[config.mk]
export PLATFORM = ihp-sg13g2
export DESIGN_NAME = tx_arb_flat
export DESIGN_NICKNAME = d
export VERILOG_FILES = /design/src/rtl/tx_arb_if.sv /design/src/rtl/tx_arb.sv /design/src/flat_wrapper.sv
export SDC_FILE = /design/constraint.sdc
export NUM_CORES = 1
export LEC_CHECK = 0
export ABC_AREA = 1
export ABC_CLOCK_PERIOD_IN_PS = 1500
export BUFFER_PORTS_ARGS = -buffer_cell sg13g2_buf_2
export CAP_MARGIN = 25
export CORE_UTILIZATION = 25
export CTS_CLUSTER_SIZE = 6
export DETAILED_ROUTE_END_ITERATION = 7
export PLACE_DENSITY = 0.45
export SLEW_MARGIN = 20
export SYNTH_ARGS = -nofsm -noshare
export SYNTH_HDL_FRONTEND = slang
export SYNTH_SLANG_ARGS = --single-unit
[constraint.sdc]
create_clock -name clk -period 1.5 [get_ports clk]
set_input_delay 0.075 -clock clk [delete_from_list [all_inputs] [get_ports clk]]
set_output_delay 0.075 -clock clk [all_outputs]
set_load 0.005 [all_outputs]
[src/rtl/tx_arb_if.sv]
// Bundle between the round-robin transmit arbiter and its requesters/transmitter.
// master is the arbiter side; slave is the requester/transmitter side.
interface tx_arb_if;
    localparam int unsigned N_REQ  = 4;
    localparam int unsigned W_DATA = 16;

    logic [N_REQ-1:0]        req;
    logic [N_REQ*W_DATA-1:0] req_data;
    logic [N_REQ-1:0]        gnt;
    logic [N_REQ-1:0]        done;
    logic                    err;
    logic                    busy;
    logic                    trmt;
    logic [W_DATA-1:0]       tx_data;
    logic                    tx_done;

    modport master (
        input  req, req_data, tx_done,
        output gnt, done, err, busy, trmt, tx_data
    );

    modport slave (
        output req, req_data, tx_done,
        input  gnt, done, err, busy, trmt, tx_data
    );
endinterface

[src/rtl/tx_arb.sv]
// Four-way round-robin arbiter feeding one 16-bit transmitter, with a per-word
// completion timeout and a programmable idle gap between words.
module tx_arb #(
    parameter int unsigned GAP_CYC     = 2,
    parameter int unsigned TIMEOUT_CYC = 1024
) (
    input  logic     clk,
    input  logic     rst,
    tx_arb_if.master bus
);
    localparam int unsigned N_REQ   = 4;
    localparam int unsigned W_PTR   = 2;
    localparam int unsigned W_DATA  = 16;
    localparam int unsigned W_TIMER = 16;
    localparam int unsigned W_GAP   = 4;

    localparam logic [W_TIMER-1:0] TIMER_LAST = W_TIMER'(TIMEOUT_CYC - 1);
    localparam logic [W_GAP-1:0]   GAP_LAST   = W_GAP'((GAP_CYC > 0) ? GAP_CYC - 1 : 0);

    typedef enum logic [1:0] {
        IDLE = 2'd0,
        WAIT = 2'd1,
        GAP  = 2'd2
    } state_t;

    state_t              state;
    logic [W_PTR-1:0]    ptr;
    logic [W_PTR-1:0]    owner;
    logic [W_TIMER-1:0]  timer;
    logic [W_GAP-1:0]    gap_cnt;

    logic [N_REQ-1:0]    gnt_q;
    logic [N_REQ-1:0]    done_q;
    logic                err_q;
    logic                busy_q;
    logic                trmt_q;
    logic [W_DATA-1:0]   tx_data_q;

    logic                win_valid;
    logic [W_PTR-1:0]    win;
    logic [W_PTR-1:0]    idx;

    // Rotating priority search: scanning offsets high-to-low leaves the
    // requester closest to ptr as the winner.
    always_comb begin
        win_valid = 1'b0;
        win       = ptr;
        idx       = '0;
        for (int i = N_REQ - 1; i >= 0; i--) begin
            idx = ptr + W_PTR'(i);
            if (bus.req[idx]) begin
                win_valid = 1'b1;
                win       = idx;
            end
        end
    end

    // Arbiter FSM with all outputs registered.
    always_ff @(posedge clk) begin
        if (rst) begin
            state     <= IDLE;
            ptr       <= '0;
            owner     <= '0;
            timer     <= '0;
            gap_cnt   <= '0;
            tx_data_q <= '0;
            gnt_q     <= '0;
            done_q    <= '0;
            err_q     <= 1'b0;
            trmt_q    <= 1'b0;
            busy_q    <= 1'b0;
        end else begin
            gnt_q  <= '0;
            done_q <= '0;
            err_q  <= 1'b0;
            trmt_q <= 1'b0;

            case (state)
                IDLE: begin
                    if (win_valid) begin
                        tx_data_q <= bus.req_data[W_DATA*win +: W_DATA];
                        owner     <= win;
                        gnt_q     <= N_REQ'(1) << win;
                        trmt_q    <= 1'b1;
                        timer     <= '0;
                        busy_q    <= 1'b1;
                        state     <= WAIT;
                    end
                end

                WAIT: begin
                    if (timer != '1) begin
                        timer <= timer + W_TIMER'(1);
                    end
                    // tx_done in the trmt cycle belongs to an earlier word.
                    if ((bus.tx_done && !trmt_q) || (timer == TIMER_LAST)) begin
                        if (bus.tx_done && !trmt_q) begin
                            done_q <= N_REQ'(1) << owner;
                        end else begin
                            err_q <= 1'b1;
                        end
                        ptr     <= owner + W_PTR'(1);
                        gap_cnt <= '0;
                        if (GAP_CYC == 0) begin
                            state  <= IDLE;
                            busy_q <= 1'b0;
                        end else begin
                            state <= GAP;
                        end
                    end
                end

                GAP: begin
                    if (gap_cnt == GAP_LAST) begin
                        state  <= IDLE;
                        busy_q <= 1'b0;
                    end else begin
                        gap_cnt <= gap_cnt + W_GAP'(1);
                    end
                end

                default: begin
                    state  <= IDLE;
                    busy_q <= 1'b0;
                end
            endcase
        end
    end

    assign bus.gnt     = gnt_q;
    assign bus.done    = done_q;
    assign bus.err     = err_q;
    assign bus.busy    = busy_q;
    assign bus.trmt    = trmt_q;
    assign bus.tx_data = tx_data_q;

    // Single outstanding grant and single completion at a time.
    a_gnt_onehot: assert property (@(posedge clk) disable iff (rst) $onehot0(gnt_q));
    a_done_onehot: assert property (@(posedge clk) disable iff (rst) $onehot0(done_q));
endmodule

[src/flat_wrapper.sv]
// flat-port wrapper written by rule: the top's interface ports become plain ports
module tx_arb_flat 
#(
    parameter int unsigned GAP_CYC     = 2,
    parameter int unsigned TIMEOUT_CYC = 1024
)
  (clk, rst, bus_req, bus_req_data, bus_tx_done, bus_gnt, bus_done, bus_err, bus_busy, bus_trmt, bus_tx_data);
  tx_arb_if bus_i ();
  input  logic clk;
  input  logic rst;
  input wire logic [$bits(bus_i.req)-1:0] bus_req;
  input wire logic [$bits(bus_i.req_data)-1:0] bus_req_data;
  input wire logic [$bits(bus_i.tx_done)-1:0] bus_tx_done;
  output wire logic [$bits(bus_i.gnt)-1:0] bus_gnt;
  output wire logic [$bits(bus_i.done)-1:0] bus_done;
  output wire logic [$bits(bus_i.err)-1:0] bus_err;
  output wire logic [$bits(bus_i.busy)-1:0] bus_busy;
  output wire logic [$bits(bus_i.trmt)-1:0] bus_trmt;
  output wire logic [$bits(bus_i.tx_data)-1:0] bus_tx_data;
  assign bus_i.req = bus_req;
  assign bus_i.req_data = bus_req_data;
  assign bus_i.tx_done = bus_tx_done;
  assign bus_gnt = bus_i.gnt;
  assign bus_done = bus_i.done;
  assign bus_err = bus_i.err;
  assign bus_busy = bus_i.busy;
  assign bus_trmt = bus_i.trmt;
  assign bus_tx_data = bus_i.tx_data;
  tx_arb #(.GAP_CYC(GAP_CYC), .TIMEOUT_CYC(TIMEOUT_CYC)) u_core (.clk(clk), .rst(rst), .bus(bus_i));
endmodule
==> qor.csv <==
metric,value,unit
track_usage,5.434,%
yosysTopAreaCell,dfrbpq_1,
core_area,22010,um2
viasPerCell,5.013,
drtPass1Iterations,4,
leakage,0.9193,uW
finalWeightedCongestion,0.6123,
cts_inserted_buffers,9,
drtAntennaViolNets,0,
antennaDiodeCount,0,
worst_ep_arrival_time,1560,ps
slew_headroom,91.62,%
setup_viol,4,
worst_slew_pin_slew,210.2,ps
crit_path_end_kind,flop,
finalHoldViolCount,0,
synth_common_cells,"inv_1 (73), nand3_1 (68), nand2_1 (65)",
violations,setup timing,
synth_cell_types,24,
cp_slowest_cell,dfrbpq_2,
clock_latency,170,ps
finalWorstSetupSlack,-10.17,ps
grt_pass1_wl,21030,um
numClockSinks,53,
tritoncts,built,
cts_buffer_depth,2,
status,"complete, but fails checks",
post-route-period-util,100.7,%
pwr-share-comb,41.7,%
cts_hold_buf,0,
grt_max_degree,9,
netlist_area,5594,um2
p_int,3779,uW
top_layer,Metal4,
ys_seq_area_share,46.42,%
rsz0062_at_grt,true,
p_per_area,706.4,nW/um2
tap_cells,0,
wl_metal2,6578,um
die_area,34070,um2
synthFlopType,dfrbpq_1,
drtIter0Drc,104,
p_sw,1688,uW
drv_fanout,0,
wl,13610,um
fin_worst_skew,3.412,ps
path_common_cell,o21ai_1,
layout.cells.non_filler,632,
gr-total-overflow,0,
wl_per_cell,21.54,um
initial_core_util,25.42,%
ys_top_cells_by_area,"dfrbpq_1 (46%), nand3_1 (11%), nand2_1 (8.4%)",
dp.final_hpwl,11130,um
fmax,662.2,MHz
path_buf_inv,3,
critPathKind,reg2reg,
grt_pass1_vias,3362,
fin_crit,1510,ps
metal3_length,6957,um
hold_path_class,in2reg,
synth_top_area_share,46.42,%
portBuffers,97,
required,1550,ps
drc_errors,0,
seqPwrFrac,43.5,%
switching_share,30.87,%
cp_cell_sequence,buf_8 > o21ai_1 > nand2_1 > o21ai_1 > nand3b_1 > nand2_1 > xnor2_1 > buf_8 > buf_8 > a21oi_1 > o21ai_1 > nand3_1 > o21ai_1,
num_io_pins,98,
layout-drive-gt1-share,24.84,%
dp.cells,610,
cts.reportedPaths.clkPinSlew,30,ps
dieWidth,184.6,um
ir_worst_vdd,0.01169,V
syn_area_per_cell,13.19,um2
clkPwrFrac,14.8,%
yosys_warnings,1,
antenna_found_initial,0,
nets,702,
critical_path.max_fanout,8,
via_count,3168,
drv_cap,0,
cpPeakStageDelay,210,ps
fp-row-count,39,
drv_slew,0,
layout.filler_cells,1506,
htreeDepth,3,
hold_slack,159.0,ps
die_h,184.6,um
synth-seq-cells,53,
fin_setup_tns,-23.11,ps
area_growth,38.37,%
yosys.cell_count.top_type,inv_1,
wl_metal4,77,um
critical-path-top-delay-family,simple AND/OR/NAND/NOR gates,
synthCells,424,
cp-start-kind,flop,
clockRootBuffer,buf_8,
-- routing by layer --
metal	GRT usage, %	up-vias
Metal4	0	0
Metal3	9.981	30
Metal1	-	1777
Metal5	0	-
Metal2	11.88	1361
-- power by group through the flow --
| stage | sequential (uW) | combinational (uW) | clock (uW) |
|---|---|---|---|
| 2_1_floorplan | 2370 | 1120 | 0 |
| 3_3_place_gp | 2400 | 1990 | 0 |
| 3_5_place_dp | 2400 | 2000 | 0 |
| 4_1_cts | 2380 | 2060 | 848 |
| 5_1_grt | 2400 | 2520 | 902 |
| 6_report | 2380 | 2280 | 807 |
-- flip-flops by register name, indices dropped and copies added (netlist names) --
| register | flops |
|---|---|
| u_core.gap_cnt | 4 |
| u_core.bus.done | 4 |
| u_core.bus.trmt | 1 |
| u_core.ptr | 2 |
| u_core.bus.err | 1 |
| u_core.timer | 16 |
| u_core.bus.gnt | 4 |
| u_core.bus.tx_data | 16 |
| u_core.owner | 2 |
| u_core.bus.busy | 1 |
| u_core.state | 2 |
-- logic make-up (layout without fill, tap and decap cells) --
group	Yosys count	after routing	share of synthesized area, %
and+or+nand+nor	187	187	28.15
buffers and inverters	94	250	10.41
AOI/OAI and AO/OA	85	85	13.85
DFF	53	53	46.42
xor gates and xnor gates	4	4	1.038
other	1	53	0.1297
-- through the flow --
| step | power (uW) | util (%) | cell area, um2 | setup slack [ps] |
|---|---|---|---|---|
| after floorplan | 3495 | - | 5971 | 4.890 |
| after global placement | 4394 | 32.86 | 7230 | -35.27 |
| after detailed placement | 4396 | 32.86 | 7230 | -67.04 |
| after CTS | 5295 | 34.30 | 7548 | -28.97 |
| after global routing | 5830 | 35.17 | 7740 | -119.2 |
| final | 5468 | 35.17 | 7740 | -10.17 |
-- path summary, 6_finish.rpt --
| path | depth (start not counted) | end | slack [ps] | from |
|---|---|---|---|---|
| setup / recovery | 13 | u_core.bus.tx_data[10] | -10 | u_core.ptr[0] |
| hold / removal | 5 | u_core.bus.tx_data[2] | 160 | bus_req_data[50] |
| setup reg to reg | 13 | u_core.bus.tx_data[10] | -10 | u_core.ptr[0] |
| hold reg to reg | 2 | u_core.bus.tx_data[4] | 300 | u_core.bus.tx_data[4] |
-- worst min-delay path, stage by stage --
cell and delay, ps:
buf_2 60, inv_1 30, o21ai_1 60, nand3_1 40, o21ai_1 40
-- layout make-up --
cell class | instances | area [um2] | share of cell area, %
clock buffer | 9 | 212.3 | 2.743
tie | 53 | 384.7 | 4.970
inverter | 73 | 408.2 | 5.274
timing repair buffer | 165 | 1649 | 21.31
multi-input combinational | 276 | 2468 | 31.88
sequential | 53 | 2602 | 33.61
clock inverter | 3 | 16.33 | 0.2110
-- cells in the final DEF, fill, tap and decap left out, drive strengths merged --
| master | synthesis | routed |
|---|---|---|
| a21o | 1 | 1 |
| a21oi | 43 | 43 |
| buf | 21 | 174 |
| dfrbpq | 53 | 53 |
| inv | 73 | 76 |
| nand2 | 67 | 67 |
| nand2b | 8 | 8 |
| nand3 | 68 | 68 |
| nand3b | 1 | 1 |
| nand4 | 3 | 3 |
| nor2 | 25 | 25 |
| nor2b | 1 | 1 |
| nor3 | 12 | 12 |
| nor4 | 2 | 2 |
| o21ai | 41 | 41 |
| tiehi | 1 | 53 |
| xnor2 | 3 | 3 |
| xor2 | 1 | 1 |
-- timing repair --
item | 4_1_cts | 5_1_grt
setup buffers | 5 | 7
pin swaps | 5 | 19
setup endpoints to repair | 30 | 45
resized for setup | 9 | 30
endpoints found under the hold margin | 0 | 0
Note: power is estimated with default switching activity, not from simulation.
